The PDK used here is ASAP7 with modified .lib files: the timing, capacitance and power values were changed, while the .lef, .gds and wire RC files are unchanged. All results below are for the modified .lib, and differ from what the original PDK gives.

`src/rtl/uart_rxer.sv`:
```
// 8N1 UART receiver: two-flop synchroniser, start-bit centring, LSB-first byte
// assembly, one-cycle data/framing-error strobes.
module uart_rxer #(
  parameter int CLKS_PER_BIT = 5000
) (
  input  logic       clk,
  input  logic       res,
  input  logic       RX,
  output logic [7:0] data_out,
  output logic       en_data_out,
  output logic       frame_err,
  output logic       busy
);

  localparam int HALF_BIT = CLKS_PER_BIT / 2;
  localparam int CW       = $clog2(CLKS_PER_BIT);
  localparam logic [CW-1:0] CNT_LAST = CW'(CLKS_PER_BIT - 1);
  localparam logic [CW-1:0] CNT_HALF = CW'(HALF_BIT - 1);

  typedef enum logic [2:0] {WAIT_IDLE, IDLE, START, DATA, STOP} state_t;

  state_t        state;
  logic [CW-1:0] cnt;
  logic [2:0]    bit_idx;
  logic [7:0]    shift_reg;
  logic          rx_m, rx_s;
  // rx_s holds its reset value for two edges; WAIT_IDLE ignores it until a real
  // line sample has propagated, so a line held low through reset is not idle.
  logic [1:0]    sync_vld;

  always_ff @(posedge clk) begin
    if (!res) begin
      state       <= WAIT_IDLE;
      cnt         <= '0;
      bit_idx     <= '0;
      shift_reg   <= '0;
      rx_m        <= 1'b1;
      rx_s        <= 1'b1;
      sync_vld    <= '0;
      data_out    <= '0;
      en_data_out <= 1'b0;
      frame_err   <= 1'b0;
      busy        <= 1'b0;
    end else begin
      rx_m        <= RX;
      rx_s        <= rx_m;
      sync_vld    <= {sync_vld[0], 1'b1};
      en_data_out <= 1'b0;
      frame_err   <= 1'b0;
      case (state)
        WAIT_IDLE: if (rx_s && sync_vld[1]) state <= IDLE;
        IDLE: if (!rx_s) begin
          state <= START;
          cnt   <= '0;
          busy  <= 1'b1;
        end
        START: if (cnt == CNT_HALF) begin
          if (rx_s) begin
            state <= IDLE;
            busy  <= 1'b0;
          end else begin
            state   <= DATA;
            cnt     <= '0;
            bit_idx <= '0;
          end
        end else cnt <= cnt + 1'b1;
        DATA: if (cnt == CNT_LAST) begin
          cnt       <= '0;
          shift_reg <= {rx_s, shift_reg[7:1]};
          if (bit_idx == 3'd7) state <= STOP;
          else bit_idx <= bit_idx + 1'b1;
        end else cnt <= cnt + 1'b1;
        STOP: if (cnt == CNT_LAST) begin
          cnt  <= '0;
          busy <= 1'b0;
          if (rx_s) begin
            data_out    <= shift_reg;
            en_data_out <= 1'b1;
            state       <= IDLE;
          end else begin
            frame_err <= 1'b1;
            state     <= WAIT_IDLE;
          end
        end else cnt <= cnt + 1'b1;
        default: begin
          state <= WAIT_IDLE;
          busy  <= 1'b0;
        end
      endcase
    end
  end

endmodule
```
`config.mk`:
```
export PLATFORM = asap7
export DESIGN_NAME = uart_rxer
export DESIGN_NICKNAME = d
export VERILOG_FILES = /design/src/rtl/uart_rxer.sv
export SDC_FILE = /design/constraint.sdc
export NUM_CORES = 1
export LEC_CHECK = 0
export BUFFER_PORTS_ARGS = -buffer_cell BUFx2_ASAP7_75t_R
export CAP_MARGIN = 0
export CORE_ASPECT_RATIO = 0.6
export CORE_MARGIN = 1
export CORE_UTILIZATION = 60
export CORNER = TC
export CTS_BUF_LIST = BUFx16f_ASAP7_75t_R
export DETAILED_ROUTE_END_ITERATION = 10
export PLACE_DENSITY_LB_ADDON = 0.08
export SYNTH_ARGS = -nofsm -noshare
export SYNTH_HDL_FRONTEND = slang
export SYNTH_SLANG_ARGS = --single-unit
export TC_NLDM_LIB_FILES = /design/modified/asap7sc7p5t_AO_RVT_TT_nldm_211120.lib /design/modified/asap7sc7p5t_INVBUF_RVT_TT_nldm_220122.lib /design/modified/asap7sc7p5t_OA_RVT_TT_nldm_211120.lib /design/modified/asap7sc7p5t_SIMPLE_RVT_TT_nldm_211120.lib /design/modified/asap7sc7p5t_SEQ_RVT_TT_nldm_220123.lib
```
`constraint.sdc`:
```
# times in ps, capacitances in fF
create_clock -name clk -period 320 [get_ports clk]
set_clock_uncertainty 15 [all_clocks]
set_input_delay 0 -clock clk [delete_from_list [all_inputs] [get_ports clk]]
set_output_delay 0 -clock clk [all_outputs]
set_load 1 [all_outputs]
```
`asap7_excerpts/config.mk`:
```
# Excerpt of asap7/config.mk
# A value set with ?= is a default, which the design's own settings replace.
export DONT_USE_CELLS          = *x1p*_ASAP7* *xp*_ASAP7*
export DONT_USE_CELLS          += SDF* ICG*
export MIN_ROUTING_LAYER       ?= M2
export MIN_CLK_ROUTING_LAYER   ?= M4
export MAX_ROUTING_LAYER       ?= M7
```
`asap7_excerpts/tech.lef`:
```
# Excerpt of asap7/lef/asap7_tech_1x_201209.lef
LAYER M2
  TYPE ROUTING ;
  DIRECTION HORIZONTAL ;
  WIDTH 0.018 ;
  PITCH 0.045 0.036 ;
END M2
LAYER M3
  TYPE ROUTING ;
  DIRECTION VERTICAL ;
  PITCH 0.036 ;
  WIDTH 0.018 ;
END M3
LAYER M4
  TYPE ROUTING ;
  DIRECTION HORIZONTAL ;
  PITCH 0.048 ;
  WIDTH 0.024 ;
END M4
LAYER M5
  TYPE ROUTING ;
  DIRECTION VERTICAL ;
  PITCH 0.048 ;
  WIDTH 0.024 ;
END M5
LAYER M6
  TYPE ROUTING ;
  DIRECTION HORIZONTAL ;
  PITCH 0.064 ;
  WIDTH 0.032 ;
END M6
LAYER M7
  TYPE ROUTING ;
  DIRECTION VERTICAL ;
  PITCH 0.064 ;
  WIDTH 0.032 ;
  TYPE ROUTING ;
  DIRECTION VERTICAL ;
END M7
# Excerpt of asap7/lef/asap7sc7p5t_28_R_1x_220121a.lef
SITE asap7sc7p5t
  CLASS CORE ;
  SIZE 0.054 BY 0.270 ;
END asap7sc7p5t
```
`asap7_excerpts/setRC.tcl`:
```
# Excerpt of asap7/setRC.tcl
# kohm/um and fF/um, for estimates until the routed wires are extracted.
set_layer_rc -layer M2 -resistance 4.62311E-02 -capacitance 1.84542E-01
set_layer_rc -layer M3 -resistance 3.63251E-02 -capacitance 1.53955E-01
set_layer_rc -layer M4 -resistance 2.03083E-02 -capacitance 1.89434E-01
set_layer_rc -layer M5 -resistance 1.93005E-02 -capacitance 1.71593E-01
set_layer_rc -layer M6 -resistance 1.18619E-02 -capacitance 1.76146E-01
set_layer_rc -layer M7 -resistance 1.25311E-02 -capacitance 1.47030E-01
set_wire_rc -signal -resistance 3.23151E-02 -capacitance 1.73323E-01
set_wire_rc -clock -resistance 5.13971E-02 -capacitance 1.44549E-01
```
`asap7_excerpts/modified/cells.lib`:
```
/* modified .lib: these are not the original PDK's values */
/* An excerpt, not the whole library; the values are the modified ones that the flow read. Cells:
   for some kinds of gate, the type with the most total area after synthesis of run 1. It also
   covers part of the worst setup path after synthesis of run 1. Delay tables are given for some
   arcs of that path, cut to the rows and columns near its slews and loads. Of an arc's conditions,
   only those that set its delay on the path are kept. The other tables are samples, cut to their
   first index points. Units and nominal conditions, the same in each file, are given once. Other
   cells, attributes and tables are omitted. */
/* /design/modified/asap7sc7p5t_AO_RVT_TT_nldm_211120.lib (modified) */
library (asap7sc7p5t_AO_RVT_TT_nldm_211120) {
  delay_model : table_lookup;
  capacitive_load_unit (1,ff);
  leakage_power_unit : "1pW";
  time_unit : "1ps";
  voltage_unit : "1V";
  input_threshold_pct_fall : 50;
  input_threshold_pct_rise : 50;
  nom_voltage : 0.7;
  output_threshold_pct_fall : 50;
  output_threshold_pct_rise : 50;
  slew_lower_threshold_pct_fall : 10;
  slew_lower_threshold_pct_rise : 10;
  slew_upper_threshold_pct_fall : 90;
  slew_upper_threshold_pct_rise : 90;
  lu_table_template (delay_template_7x7_x1) {
    variable_1 : input_net_transition;
    variable_2 : total_output_net_capacitance;
  }
  cell (AO211x2_ASAP7_75t_R) {
    area : 0.23328;
    leakage_power () {
      value : 88.2495;
    }
    pin (Y) {
      direction : output;
      function : "(A1 * A2) + (B) + (C)";
      max_capacitance : 92.16;
    }
    pin (A1) {
      direction : input;
      capacitance : 0.895605;
    }
    pin (A2) {
      direction : input;
      capacitance : 0.843866;
    }
    pin (B) {
      direction : input;
      capacitance : 0.811933;
    }
    pin (C) {
      direction : input;
      capacitance : 0.85127;
    }
  }
  cell (AO221x1_ASAP7_75t_R) {
    area : 0.1458;
    pin (Y) {
      direction : output;
      function : "(A1 * A2) + (B1 * B2) + (C)";
      max_capacitance : 46.08;
      timing () {
        related_pin : "C";
        timing_sense : positive_unate;
        timing_type : combinational;
        when : "(A1 * !A2 * B1 * !B2)";
        cell_fall (delay_template_7x7_x1) {
          index_1 ("5, 10, 20");
          index_2 ("0.72, 1.44");
          values ( \
            "26.9888, 30.2852", \
            "28.1284, 31.4393", \
            "30.3891, 33.7151" \
          );
        }
      }
    }
    pin (A1) {
      direction : input;
      capacitance : 0.467191;
    }
    pin (A2) {
      direction : input;
      capacitance : 0.43323;
    }
    pin (B1) {
      direction : input;
      capacitance : 0.512658;
    }
    pin (B2) {
      direction : input;
      capacitance : 0.480104;
    }
    pin (C) {
      direction : input;
      capacitance : 0.476841;
    }
  }
}
/* /design/modified/asap7sc7p5t_INVBUF_RVT_TT_nldm_220122.lib (modified) */
library (asap7sc7p5t_INVBUF_RVT_TT_nldm_211120) {
  lu_table_template (delay_template_7x7_x1) {
    variable_1 : input_net_transition;
    variable_2 : total_output_net_capacitance;
  }
  cell (BUFx2_ASAP7_75t_R) {
    area : 0.0729;
    leakage_power () {
      value : 80.4913;
    }
    pin (Y) {
      direction : output;
      function : "A";
      max_capacitance : 92.16;
      timing () {
        related_pin : "A";
        timing_sense : positive_unate;
        timing_type : combinational;
        cell_rise (delay_template_7x7_x1) {
          index_1 ("5, 10");
          index_2 ("1.44, 2.88");
          values ( \
            "14.0541, 16.8057", \
            "15.5293, 18.2231" \
          );
        }
      }
    }
    pin (A) {
      direction : input;
      capacitance : 0.710591;
    }
  }
  cell (INVx1_ASAP7_75t_R) {
    area : 0.04374;
    leakage_power () {
      value : 37.8575;
    }
    pin (Y) {
      direction : output;
      function : "!A";
      max_capacitance : 46.08;
      timing () {
        related_pin : "A";
        timing_sense : negative_unate;
        timing_type : combinational;
        cell_rise (delay_template_7x7_x1) {
          index_1 ("5, 10, 20");
          index_2 ("0.72, 1.44");
          values ( \
            "4.62779, 6.59364", \
            "5.82857, 7.78265", \
            "7.76744, 10.23" \
          );
        }
      }
    }
    pin (A) {
      direction : input;
      capacitance : 0.830704;
    }
  }
}
/* /design/modified/asap7sc7p5t_OA_RVT_TT_nldm_211120.lib (modified) */
library (asap7sc7p5t_OA_RVT_TT_nldm_211120) {
  lu_table_template (delay_template_7x7_x1) {
    variable_1 : input_net_transition;
    variable_2 : total_output_net_capacitance;
  }
  power_lut_template (power_template_7x7_x1) {
    variable_1 : input_transition_time;
    variable_2 : total_output_net_capacitance;
  }
  cell (OA211x2_ASAP7_75t_R) {
    area : 0.11664;
    leakage_power () {
      value : 122.003;
    }
    pin (Y) {
      direction : output;
      function : "(A1 * B * C) + (A2 * B * C)";
      max_capacitance : 92.16;
      internal_power () {
        related_pin : "C";
        when : "(!A1 * A2 * B)";
        rise_power (power_template_7x7_x1) {
          index_1 ("5, 10");
          index_2 ("1.44, 2.88, 5.76");
          values ( \
            "0.164206, 0.1696, 0.176491", \
            "0.162486, 0.168001, 0.175366" \
          );
        }
      }
    }
    pin (A1) {
      direction : input;
      capacitance : 0.517378;
    }
    pin (A2) {
      direction : input;
      capacitance : 0.547922;
    }
    pin (B) {
      direction : input;
      capacitance : 0.417441;
    }
    pin (C) {
      direction : input;
      capacitance : 0.428721;
    }
  }
  cell (OA21x2_ASAP7_75t_R) {
    area : 0.10206;
    pin (Y) {
      direction : output;
      function : "(A1 * B) + (A2 * B)";
      max_capacitance : 92.16;
      timing () {
        related_pin : "B";
        timing_sense : positive_unate;
        timing_type : combinational;
        when : "(A1 * !A2)";
        cell_fall (delay_template_7x7_x1) {
          index_1 ("5, 10, 20");
          index_2 ("1.44, 2.88");
          values ( \
            "18.2616, 21.4883", \
            "20.2069, 23.4306", \
            "24.0921, 27.3158" \
          );
        }
      }
    }
    pin (A1) {
      direction : input;
      capacitance : 0.587965;
    }
    pin (A2) {
      direction : input;
      capacitance : 0.619984;
    }
    pin (B) {
      direction : input;
      capacitance : 0.607013;
    }
  }
}
/* /design/modified/asap7sc7p5t_SIMPLE_RVT_TT_nldm_211120.lib (modified) */
library (asap7sc7p5t_SIMPLE_RVT_TT_nldm_211120) {
  lu_table_template (delay_template_7x7_x1) {
    variable_1 : input_net_transition;
    variable_2 : total_output_net_capacitance;
  }
  power_lut_template (power_template_7x7_x1) {
    variable_1 : input_transition_time;
    variable_2 : total_output_net_capacitance;
  }
  cell (AND3x1_ASAP7_75t_R) {
    area : 0.08748;
    leakage_power () {
      value : 77.5852;
    }
    pin (Y) {
      direction : output;
      function : "(A * B * C)";
      max_capacitance : 46.08;
      timing () {
        related_pin : "C";
        timing_sense : positive_unate;
        timing_type : combinational;
        cell_fall (delay_template_7x7_x1) {
          index_1 ("20, 40");
          index_2 ("0.72, 1.44");
          values ( \
            "18.4429, 20.8581", \
            "23.3798, 25.8973" \
          );
        }
      }
    }
    pin (A) {
      direction : input;
      capacitance : 0.55437;
    }
    pin (B) {
      direction : input;
      capacitance : 0.519834;
    }
    pin (C) {
      direction : input;
      capacitance : 0.519153;
    }
  }
  cell (NAND2x1_ASAP7_75t_R) {
    area : 0.08748;
    leakage_power () {
      value : 41.056;
    }
    pin (Y) {
      direction : output;
      function : "(!A) + (!B)";
      max_capacitance : 46.08;
      timing () {
        related_pin : "A";
        timing_sense : negative_unate;
        timing_type : combinational;
        cell_rise (delay_template_7x7_x1) {
          index_1 ("5, 10, 20");
          index_2 ("0.72, 1.44");
          values ( \
            "11.9337, 15.3425", \
            "13.9064, 17.4271", \
            "18.1133, 21.5677" \
          );
        }
      }
      internal_power () {
        related_pin : "B";
        rise_power (power_template_7x7_x1) {
          index_1 ("5, 10");
          index_2 ("0.72, 1.44");
          values ( \
            "0.195834, 0.203624", \
            "0.18813, 0.194233" \
          );
        }
      }
    }
    pin (A) {
      direction : input;
      capacitance : 0.960478;
    }
    pin (B) {
      direction : input;
      capacitance : 0.960621;
    }
  }
  cell (NOR2x1_ASAP7_75t_R) {
    area : 0.08748;
    leakage_power () {
      value : 62.3677;
    }
    pin (Y) {
      direction : output;
      function : "(!A * !B)";
      max_capacitance : 46.08;
      timing () {
        related_pin : "A";
        timing_sense : negative_unate;
        timing_type : combinational;
        cell_rise (delay_template_7x7_x1) {
          index_1 ("5, 10, 20");
          index_2 ("0.72, 1.44");
          values ( \
            "7.50189, 9.76969", \
            "8.71725, 11.003", \
            "10.6469, 13.1903" \
          );
        }
      }
    }
    pin (A) {
      direction : input;
      capacitance : 1.36185;
    }
    pin (B) {
      direction : input;
      capacitance : 1.38336;
    }
  }
  cell (OR3x1_ASAP7_75t_R) {
    area : 0.08748;
    leakage_power () {
      value : 63.2234;
    }
    pin (Y) {
      direction : output;
      function : "(A) + (B) + (C)";
      max_capacitance : 46.08;
    }
    pin (A) {
      direction : input;
      capacitance : 0.603339;
    }
    pin (B) {
      direction : input;
      capacitance : 0.564123;
    }
    pin (C) {
      direction : input;
      capacitance : 0.564415;
    }
  }
  cell (OR5x1_ASAP7_75t_R) {
    area : 0.11664;
    pin (Y) {
      direction : output;
      function : "(A) + (B) + (C) + (D) + (E)";
      max_capacitance : 46.08;
      timing () {
        related_pin : "E";
        timing_sense : positive_unate;
        timing_type : combinational;
        cell_fall (delay_template_7x7_x1) {
          index_1 ("20, 40");
          index_2 ("1.44, 2.88");
          values ( \
            "59.2938, 67.4473", \
            "62.9274, 71.0694" \
          );
        }
      }
    }
    pin (A) {
      direction : input;
      capacitance : 0.526994;
    }
    pin (B) {
      direction : input;
      capacitance : 0.47906;
    }
    pin (C) {
      direction : input;
      capacitance : 0.477366;
    }
    pin (D) {
      direction : input;
      capacitance : 0.478009;
    }
    pin (E) {
      direction : input;
      capacitance : 0.516063;
    }
  }
  cell (XNOR2x2_ASAP7_75t_R) {
    area : 0.16038;
    leakage_power () {
      value : 144.288;
    }
    pin (Y) {
      direction : output;
      function : "(A * B) + (!A * !B)";
      max_capacitance : 92.16;
      timing () {
        related_pin : "A";
        timing_sense : positive_unate;
        timing_type : combinational;
        when : "B";
        cell_rise (delay_template_7x7_x1) {
          index_1 ("5, 10, 20");
          index_2 ("1.44, 2.88, 5.76");
          values ( \
            "19.6628, 22.9812, 28.6799", \
            "20.6995, 24.0175, 29.7173", \
            "22.7182, 26.0251, 31.7038" \
          );
        }
      }
    }
    pin (A) {
      direction : input;
      capacitance : 1.04074;
    }
    pin (B) {
      direction : input;
      capacitance : 1.00617;
    }
  }
}
/* /design/modified/asap7sc7p5t_SEQ_RVT_TT_nldm_220123.lib (modified) */
library (asap7sc7p5t_SEQ_RVT_TT_nldm_220123) {
  lu_table_template (delay_template_7x7) {
    variable_1 : input_net_transition;
    variable_2 : total_output_net_capacitance;
  }
  power_lut_template (passive_power_template_7x1) {
    variable_1 : input_transition_time;
  }
  cell (DFFHQNx1_ASAP7_75t_R) {
    area : 0.2916;
    leakage_power () {
      value : 176.897;
    }
    pin (QN) {
      direction : output;
      function : "IQN";
      max_capacitance : 46.08;
      timing () {
        related_pin : "CLK";
        timing_sense : non_unate;
        timing_type : rising_edge;
        cell_fall (delay_template_7x7) {
          index_1 ("5, 10, 20");
          index_2 ("5.76, 11.52");
          values ( \
            "71.3712, 92.0028", \
            "73.1098, 93.7363", \
            "76.3841, 97.0178" \
          );
        }
      }
    }
    pin (CLK) {
      direction : input;
      capacitance : 0.479483;
      internal_power () {
        when : "(!D * !QN)";
        fall_power (passive_power_template_7x1) {
          index_1 ("5, 10, 20");
          values ( \
            "0.4935, 0.490548, 0.485475" \
          );
        }
      }
    }
    pin (D) {
      direction : input;
      capacitance : 0.56441;
    }
    ff (IQN,IQNN) {
      clocked_on : "CLK";
      next_state : "!D";
    }
  }
}
```
(results with the modified .lib)
# Word-level counts from Yosys, hierarchy flattened
# Index checks and enable logic that the tools add are counted.
# W data, S select, Z words.
[op_classes]
n_mux = 26
eq_ne = 16
reduce_logical = 12
bitwise_logic = 1
n_addsub = 2
[op_table]
columns = ["operator", "count"]
rows = [
  ["$mux W13", 3],
  ["$pmux W13 S3", 1],
  ["$mux W3", 10],
  ["$ne A2 B2 Y1 const B", 9],
  ["$pmux W3 S5", 1],
  ["$add A13 B1 Y13 const B", 1],
  ["$eq A13 B12 Y1 const B", 1],
  ["$eq A13 B13 Y1 const B", 1],
  ["$reduce_and A5 Y1", 2],
  ["$mux W1", 8],
  ["$eq A3 B2 Y1 const B", 2],
  ["$eq A3 B3 Y1 const B", 2],
  ["$pmux W3 S2", 1],
  ["$reduce_and A3 Y1", 2],
  ["$reduce_and A6 Y1", 1],
  ["$pmux W1 S4", 1],
  ["$reduce_or A2 Y1", 2],
  ["$add A3 B1 Y3 const B", 1],
  ["$eq A3 B1 Y1 const B", 1],
  ["$logic_not A3 Y1", 1],
  ["$reduce_bool A3 Y1", 1],
  ["$mux W2", 1],
  ["$reduce_and A2 Y1", 1],
  ["$reduce_bool A2 Y1", 1],
  ["other kinds (2)", 2],
]
[totals]
wordCells = 69
reg_bits = 42
inputBits = 3
output_inout_bits = 11

# Depth between registers and ports, before layout
# Gate-level depths: netlist of run 1.
[depth]
word_depth = 4
mapped_depth = 8
mapped_depth_nobuf = 5

# Least setup slack after synthesis of run 1
# OpenSTA, ideal clock, no wires.
[synth_timing]
path_type = "reg-to-reg"
startpoint = "register cnt[2]"
endpoint = "register cnt[11]"
period_less_slack_ps = 287.7
t_arrival_ps = 266.5
stages_incl_launch_ff = 6
n_path_buf = 0
slack_ps = 32.3
setup_ps = 6.2
t_required_ps = 298.8
path_cell_list = "DFFHQNx1 OR4x1 OR5x1 AND3x1 OA21x2 AO221x1"
[synth_between]
elab_chain_cells = 3
word_cells_on_any_way = 6
cone_classes = "add/sub: 1; eq/ne: 2; mux: 3"
[synth_rtl]
columns = ["item", "line", "source"]
rows = [
  ["start, declared", "23", "logic [CW-1:0] cnt;"],
  ["start signal, assigned", "66", "end else cnt <= cnt + 1'b1;"],
  ["start signal, assigned", "72", "end else cnt <= cnt + 1'b1;"],
  ["start signal, assigned", "84", "end else cnt <= cnt + 1'b1;"],
  ["$add A13 B1 Y13, or another cell as far along", "66, 72, 84", ""],
  ["$mux W13 (on tied branches)", "57, 67, 73", ""],
  ["$pmux W13 S3 (*)", "50", "case (state)"],
]
# Mark *: on every way between the ends. The rest lies on a longest branch, timed or not.
# A chain may end at the register's enable or synchronous reset.

# Final worst setup path of run 1
# Ends and elaborated chain as after synthesis.

# Cells and area after synthesis of run 1, for the excerpt's cell types
[synth_cells_by_type]
columns = ["cell", "count", "area_um2"]
rows = [
  ["DFFHQNx1", 42, 12.247],
  ["OA211x2", 26, 3.033],
  ["OA21x2", 21, 2.143],
  ["NAND2x1", 23, 2.012],
  ["INVx1", 40, 1.750],
  ["AND3x1", 17, 1.487],
  ["BUFx2", 14, 1.021],
  ["NOR2x1", 11, 0.962],
  ["AO211x2", 3, 0.700],
  ["OR3x1", 8, 0.700],
  ["AO221x1", 3, 0.437],
  ["OR5x1", 3, 0.350],
  ["XNOR2x2", 1, 0.160],
  ["other types (19)", 67, 8.267],
  ["total", 279, 35.269],
]

# Cell delays on the worst setup path before layout of run 1
# OpenSTA, ideal clock, no wires.
[synth_launch]
path_type = "reg-to-reg"
launch_clock_arrival_ps = 0.0
[synth_arcs]
columns = ["cell", "arc", "edge_in_out", "input_transition_ps", "fanout", "output_load_fF", "arc_delay_ps", "out_arrival_ps"]
rows = [
  ["DFFHQNx1", "CLK->QN", "rise->fall", 0.0, 8, 6.42, 72.0, 72.0],
  ["OR4x1", "D->Y", "fall->fall", 57.2, 4, 2.99, 63.0, 135.0],
  ["OR5x1", "E->Y", "fall->fall", 33.6, 3, 2.30, 66.6, 201.6],
  ["AND3x1", "C->Y", "fall->fall", 31.1, 1, 0.60, 20.8, 222.4],
  ["OA21x2", "B->Y", "fall->fall", 7.3, 1, 0.48, 17.0, 239.4],
  ["AO221x1", "C->Y", "fall->fall", 8.9, 1, 0.56, 27.1, 266.5],
]
[synth_path_end]
t_arrival_ps = 266.5
t_required_ps = 298.8
slack_ps = 32.3

(results with the modified .lib)
==> impl_metrics.tcl, run 1 <==
set metrics [dict create \
    outcome "finished clean" \
    ys_seq_area_frac 0.347 \
    synth_warnings 1 \
    fin_util 0.711 \
    required_ps 335 \
    hp-class "input pin to flop" \
    cp.arrival_ps 318 \
    syn-instance-count 279 \
    ys_types 32 \
    hold_violations 0 \
    die_x_um 11.9 \
    place_congestion 0.566 \
    drcViolationCount 0 \
    dpl_cell_area_um2 37.4 \
    synth_seq_cells 42 \
    fill_cells 292 \
    worst_pin_slew_ps 79.9 \
    finalNonFillerCells 344 \
    avgRoutedWirePerCell_um 1.86 \
    die_height_um 7.94 \
    clock_sinks 42 \
    path_class "flop to flop" \
    htree_num_levels 2 \
    synthesis.area_um2 35.3 \
    period_minus_slack_ps 304 \
    largest_reg_flops 13 \
    fin_crit_sh 0.949 \
    rr_worst_depth 5 \
    whs_endpoint "sync_vld[0]" \
    holdWs_ps 6.19 \
    final_common_cell "DFFHQNx1" \
    rsz0062_at_grt "false" \
    hold_depth 3 \
    clockBufferDepth 2 \
    tritoncts "built" \
    rows 21 \
    crit_path_end_kind "flop" \
    power_uw 410 \
    grt_pass1_wl_um 1060 \
    worst_slack_ps 16.2 \
    stdcell_area_um2 39.6 \
    max_slew_margin 0.750 \
    fin_tns_setup_ps 0 \
    clk_latency_ps 36 \
    drv_slew 0 \
    postRouteWirelength_um 641 \
    io_buffers 13 \
    critPathMaxFanout 8 \
    dieArea_um2 94.4 \
    cts_buffers 5 \
    drtPass1Iterations 4 \
    cap_violations 0 \
    initial_core_util 0.633 \
    grt_pass1_vias 2189 \
    via_per_inst 7.43 \
    dp_hpwl_um 461 \
    grt.total_usage 0.0907 \
    drtIter0Drc 117 \
    ir_drop_uv 5250 \
    r2r-end "cnt[11]" \
    r2r_slack_ps 16 \
    dp_cells 331 \
    design.core.area_um2 55.7 \
    antennaDiodeCount 0 \
    pre_cts_ws_ps 20.4 \
    num_vias 2557 \
    grt_max_degree 26 \
    ant_nets 0 \
    synth-main-ff-cell "DFFHQNx1" \
    syn2layout_area_growth_pct 12.3 \
    final_nets 304 \
    syn_area_per_cell_um2 0.126 \
    cts-root-buf "BUFx16f" \
    reg2reg_from "cnt[2]" \
    power.leakage_nw 27.5 \
    ys_async_sr_fraction 0 \
    final_cell_mix "DFFHQNx1 (42), INVx1 (41), OA211x2 (26)" \
    io_pins 14 \
    grt_overflow 0 \
    fmax_mhz 3290 \
    path_clk_slew_ps 10 \
    hp-start "res" \
    final-setup-viol-count 0 \
    drive_gt1_frac 0.387 \
    syn_nets 282 \
    power_density_mw_per_mm2 10300 \
    critPathLaunchType "flop" \
]
-- power breakdown --
| group | switching, mW | internal [mW] |
|---|---|---|
| Combinational | 0.0672 | 0.0480 |
| Clock | 0.0712 | 0.0701 |
| Sequential | 0.00902 | 0.144 |
-- worst max-delay path, stage by stage (launching register included) --
cell and delay [ps]:
DFFHQNx1 79, OR4x1 66, OR5x1 69, AND3x1 22, OA21x2 17, AO221x1 28
-- synthesized netlist by cell type (2+ instances only) --
master     n  area [um2]
AND2x2    13        1.14
AND3x1    17        1.49
AND4x1     6       0.612
AND5x1     2       0.233
AO211x2    3       0.700
AO21x1     8       0.700
AO221x1    3       0.437
AOI211x1   3       0.525
AOI21x1    3       0.350
AOI22x1    2       0.292
BUFx2     14        1.02
BUFx3      2       0.175
DFFHQNx1  42        12.2
INVx1     40        1.75
NAND2x1   23        2.01
NOR2x1    11       0.962
NOR3x1     4       0.642
OA211x2   26        3.03
OA21x2    21        2.14
OA22x2     2       0.292
OA31x2     6        1.31
OR2x2      4       0.350
OR3x1      8       0.700
OR4x1      6       0.612
OR5x1      3       0.350
-- metal layers --
metal,wire length (um),vias up,GRT usage
M6,0,0,0
M2,307,1341,0.258
M7,0,-,0
M1,-,1031,-
M3,239,173,0.137
M4,84,12,0.0282
M5,9,0,0.0232
-- kinds of logic after synthesis --
logic type	Yosys count	synth area share
and+or+nand+nor	98	0.266
AOI/OAI and AO/OA	81	0.294
buffers and inverters	57	0.0876
DFF	42	0.347
xor gates and xnor gates	1	0.00455
-- how the worst max path moves through the flow --
stage,from,end,slack [ps],depth (start not counted)
after floorplan,cnt[2],cnt[11],32,5
after global routing,cnt[0],cnt[11],9,5
after global placement,cnt[2],cnt[11],22,5
final,cnt[2],cnt[11],16,5
after detailed placement,cnt[0],cnt[11],20,5
after CTS,cnt[2],cnt[11],19,5
-- final cells by class --
class / count / area (um2) / share of cell area
timing repair buffer: 32 / 2.65 / 0.0670
sequential: 42 / 12.2 / 0.309
tap: 42 / 1.22 / 0.0309
clock buffer: 5 / 1.60 / 0.0405
clock inverter: 3 / 0.204 / 0.00515
inverter: 40 / 1.75 / 0.0442
multi-input combinational: 180 / 19.9 / 0.503
-- repair_timing --
| action | in CTS | in global routing |
|---|---|---|
| gates resized for setup | 0 | 0 |
| hold endpoints to repair | 5 | 1 |
| setup buffers | 0 | 0 |
| hold buffers | 4 | 1 |
No activity file was read; power rests on OpenSTA's default activity.
==> inputs of run 2 (changes only) <==
==> constraint.sdc (replaced) <==
# times in ps, capacitances in fF
create_clock -name clk -period 305 [get_ports clk]
set_clock_uncertainty 15 [all_clocks]
set_input_delay 0 -clock clk [delete_from_list [all_inputs] [get_ports clk]]
set_output_delay 0 -clock clk [all_outputs]
set_load 1 [all_outputs]
(results with the modified .lib)
==> run 2 against run 1 <==
  * Clock power increased by 3%
  * Die area unchanged
  * Wire length increased by 0.31%
  * Final area increased by 1.2%
  * Largest power group unchanged
==> impl_metrics.tcl, run 2 (synthesis gave the netlist of run 1 again) <==
set metrics [dict create \
    slowest_stage "DFFHQNx1" \
    crit_path_end_kind "flop" \
    busiest_layer "M2" \
    hp-class "input pin to flop" \
    grt_overflow 0 \
    avgRoutedWirePerCell_um 1.85 \
    cp.arrival_ps 309 \
    fin_crit_sh 0.968 \
    rsz0062_at_grt "false" \
    wl_m4_um 72 \
    fmax_mhz 3390 \
    cts_setup_buffers 0 \
    grt_max_degree 50 \
    final-setup-viol-count 0 \
    wl_m3_um 245 \
    drv_slew 0 \
    power_uw 436 \
    io_buffers 13 \
    syn2layout_area_growth_pct 13.6 \
    required_ps 319 \
    drtIter0Drc 95 \
    clock_sinks 42 \
    worst_pin_slew_ps 130 \
    path_cells "BUFx3 -> OR4x1 -> OR5x1 -> AND3x1 -> OA21x2 -> AO221x1" \
    via_per_inst 7.33 \
    path_class "flop to flop" \
    m4_usage 0.0252 \
    power_density_mw_per_mm2 10900 \
    postRouteWirelength_um 643 \
    fin_tns_setup_ps 0 \
    design.core.area_um2 55.7 \
    ir_drop_uv 6620 \
    r2r_slack_ps 10 \
    num_vias 2551 \
    cpPeakStageDelay_ps 65 \
    cts_buffers 5 \
    die_x_um 11.9 \
    grt_pass1_wl_um 1060 \
    grt_use_m3 0.131 \
    drtPass1Iterations 4 \
    clockBufferDepth 2 \
    place_congestion 0.545 \
    dp_hpwl_um 473 \
    hold_violations 0 \
    final_nets 309 \
    final_common_cell "DFFHQNx1" \
    worst-path-buf-inv 1 \
    critPathMaxFanout 5 \
    m2_length_um 321 \
    tritoncts "built" \
    drive_gt1_frac 0.399 \
    critical-path-top-delay-family "simple AND/OR/NAND/NOR gates" \
    drcViolationCount 0 \
    final_cell_mix "DFFHQNx1 (42), INVx1 (40), OA211x2 (26)" \
    critPathLaunchType "flop" \
    htree_num_levels 2 \
    antennaDiodeCount 0 \
    io_pins 14 \
    initial_core_util 0.633 \
    fill_cells 280 \
    m2_usage 0.265 \
    path_clk_slew_ps 10 \
    cap_violations 0 \
    power.leakage_nw 28.3 \
    cts-root-buf "BUFx16f" \
    dieArea_um2 94.4 \
    max_slew_margin 0.593 \
    grt.total_usage 0.0884 \
    die_height_um 7.94 \
    grt_pass1_vias 2197 \
    ant_nets 0 \
    largest_reg_flops 13 \
    rows 21 \
    outcome "finished clean" \
    period_minus_slack_ps 295 \
    clk_latency_ps 36 \
]
run 2: path summary, 6_finish.rpt:
check | cells after the start | startpoint | to
setup / recovery | 6 | cnt[0] | cnt[11]
hold / removal | 4 | RX | rx_m
setup reg to reg | 6 | cnt[0] | cnt[11]
hold reg to reg | 1 | rx_m | rx_s
run 2: report_power, final:
group	leakage [nW]	internal (mW)	total, mW	switching (mW)
Clock	1.62	0.0727	0.145	0.0721
Combinational	19.6	0.0552	0.133	0.0774
Sequential	7.10	0.151	0.158	0.00685
Total	28.3	0.279	0.436	0.156
run 2: what timing repair did:
item / in CTS / in global routing
hold buffers: 3 / 0
endpoints found under the hold margin: 2 / 0
setup endpoints to repair: 0 / 1
resized for setup: 0 / 0
run 2: area by class of cell:
| cell class | instances | area [um2] | share of cell area |
|---|---|---|---|
| well taps | 42 | 1.22 | 0.0306 |
| clock buffers | 5 | 1.60 | 0.0400 |
| repair buffers | 37 | 3.18 | 0.0793 |
| flip-flops and latches | 42 | 12.2 | 0.306 |
| clock inverters | 2 | 0.146 | 0.00364 |
| inverters | 40 | 1.75 | 0.0437 |
| multi-input cells | 180 | 19.9 | 0.497 |
run 2: through the flow:
step                      cells   util  area (um2)  setup slack, ps  hold WS [ps]
after floorplan             279      -        35.3             17.3         -25.6
after global placement      338  0.684        38.1             10.6          11.4
after detailed placement    338  0.684        38.1             7.82          11.5
after CTS                   348  0.719        40.1             4.55          1.01
after global routing        348  0.719        40.1             4.91          1.97
final                       348  0.719        40.1             9.87          1.14
run 2: layer usage:
metal	share of wire	vias up
M2	0.50	1353
M5	0.0062	0
M1	-	1040
M4	0.11	6
M7	0	-
M6	0	0
M3	0.38	152
run 2: worst reg2reg max path, stage delays in order, from the launching register on:
cell and delay [ps]:
DFFHQNx1 65, BUFx3 28, OR4x1 52, OR5x1 62, AND3x1 22, OA21x2 18
AO221x1 28
==> inputs of run 3 (changes only) <==
--- a/config.mk
+++ b/config.mk
@@ -13,6 +13,7 @@
 export CORNER = TC
 export CTS_BUF_LIST = BUFx16f_ASAP7_75t_R
 export DETAILED_ROUTE_END_ITERATION = 10
+export HOLD_SLACK_MARGIN = 15.0
 export PLACE_DENSITY_LB_ADDON = 0.08
 export SYNTH_ARGS = -nofsm -noshare
 export SYNTH_HDL_FRONTEND = slang
(results with the modified .lib)
==> run 3 against run 2 <==
  * Setup slack worse by 0.20 ps
  * Hold slack gained 21 ps
  * Final area increased by 0.55%
  * Die area unchanged
  * Sequential share of layout area decreased by 0.17 points
  * Via count up 1.7%
  * Final cell count is 0.86% higher
  * Critical path depth shrank 1
  * Clock power barely moved
  * First-iteration DRC count down 19%
  * Critical path type unchanged
  * Critical endpoint unchanged
==> impl_metrics.tcl, run 3 (synthesis gave the netlist of run 1 again) <==
set metrics [dict create \
    drive_gt1_frac 0.405 \
    cts-root-buf "BUFx16f" \
    regArea_um2 12.2 \
    htree_num_levels 2 \
    grt_overflow 0 \
    cts_buffers 5 \
    grt_pass1_vias 2203 \
    cap_violations 0 \
    place_congestion 0.545 \
    final_common_cell "DFFHQNx1" \
    hold_violations 0 \
    outcome "finished clean" \
    tritoncts "built" \
    ir_drop_uv 6500 \
    grt.total_usage 0.0886 \
    power_uw 436 \
    fin_tns_setup_ps 0 \
    drcViolationCount 0 \
    path_clk_slew_ps 10 \
    fin_crit_sh 0.968 \
    critPathLaunchType "flop" \
    num_vias 2594 \
    drtPass1Iterations 4 \
    power.leakage_nw 28.4 \
    p_comb_frac 0.306 \
    holdWs_ps 22.0 \
    avgRoutedWirePerCell_um 1.85 \
    dieArea_um2 94.4 \
    io_pins 14 \
    drtIter0Drc 77 \
    grt_pass1_wl_um 1060 \
    io_buffers 13 \
    stdcell_area_um2 40.3 \
    intPower_uw 279 \
    die_x_um 11.9 \
    dpl_cell_area_um2 38.1 \
    dp_hpwl_um 473 \
    clkPwrFrac 0.332 \
    fmax_mhz 3390 \
    design.core.area_um2 55.7 \
    grt_max_degree 50 \
    clk_latency_ps 35 \
    switching_share 0.360 \
    r2r-end "cnt[11]" \
    ant_nets 0 \
    cp.arrival_ps 311 \
    max_slew_margin 0.597 \
    path_class "flop to flop" \
    r2r_slack_ps 10 \
    worst_pin_slew_ps 129 \
    hold_depth 3 \
    critPathMaxFanout 6 \
    final-setup-viol-count 0 \
    setup.worst_path.start "cnt[2]" \
    period_minus_slack_ps 295 \
    clockBufferDepth 2 \
    antennaDiodeCount 0 \
    reg2reg_from "cnt[2]" \
    final_nets 312 \
    crit_path_end_kind "flop" \
    dp_cells 338 \
    power_density_mw_per_mm2 10800 \
    syn2layout_area_growth_pct 14.3 \
    p_sw_uw 157 \
    rows 21 \
    final_cell_mix "DFFHQNx1 (42), INVx1 (40), OA211x2 (26)" \
    clock_sinks 42 \
    critPathCapture "cnt[11]" \
    postRouteWirelength_um 651 \
    initial_core_util 0.633 \
    hp-class "input pin to flop" \
    rr_worst_depth 5 \
    largest_reg_flops 13 \
    pre_cts_ws_ps 7.82 \
    die_height_um 7.94 \
    worst_slack_ps 9.67 \
    fin_util 0.723 \
    required_ps 320 \
    multi_input_area_um2 19.9 \
    rsz0062_at_grt "false" \
    via_per_inst 7.39 \
    fill_cells 279 \
    finalNonFillerCells 351 \
    power_frac_seq 0.362 \
    drv_slew 0 \
]
[run 3: worst max-delay path, cell delays in order (launching register included)]
cell      delay, ps
DFFHQNx1         73
OR4x1            65
OR5x1            70
AND3x1           22
OA21x2           18
AO221x1          28
[run 3: cell type report]
class                   instances  area share
multi-input cells             180       0.495
repair buffers                 40      0.0843
clock inverters                 2     0.00362
inverters                      40      0.0434
well taps                      42      0.0304
flip-flops and latches         42       0.304
clock buffers                   5      0.0398
[run 3: worst min-delay path by stage]
| stage | from | endpoint | slack, ps |
|---|---|---|---|
| 2_1_floorplan | res | sync_vld[0] | -26 |
| 3_3_place_gp | RX | rx_m | 11 |
| 3_5_place_dp | RX | rx_m | 12 |
| 4_1_cts | res | rx_s | 22 |
| 5_1_grt | res | rx_s | 26 |
| 6_report | res | rx_s | 22 |
[run 3: what timing repair did]
item / in CTS / in global routing
resized for setup: 0 / 0
hold buffers: 6 / 0
setup buffers: 0 / 0
endpoints found under the hold margin: 6 / 0
setup endpoints to repair: 0 / 1
[run 3: power by group through the flow]
stage          logic [mW]  registers, mW  clock network [mW]
2_1_floorplan       0.111          0.158                   0
3_3_place_gp        0.130          0.161                   0
3_5_place_dp        0.130          0.161                   0
4_1_cts             0.133          0.158               0.146
5_1_grt             0.139          0.158               0.151
6_report            0.133          0.158               0.145
[run 3: layer usage]
layer  GRT usage  wire (um)
M3         0.133        250
M5        0.0118          4
M2         0.264        323
M7             0          0
M6             0          0
M4        0.0256         72
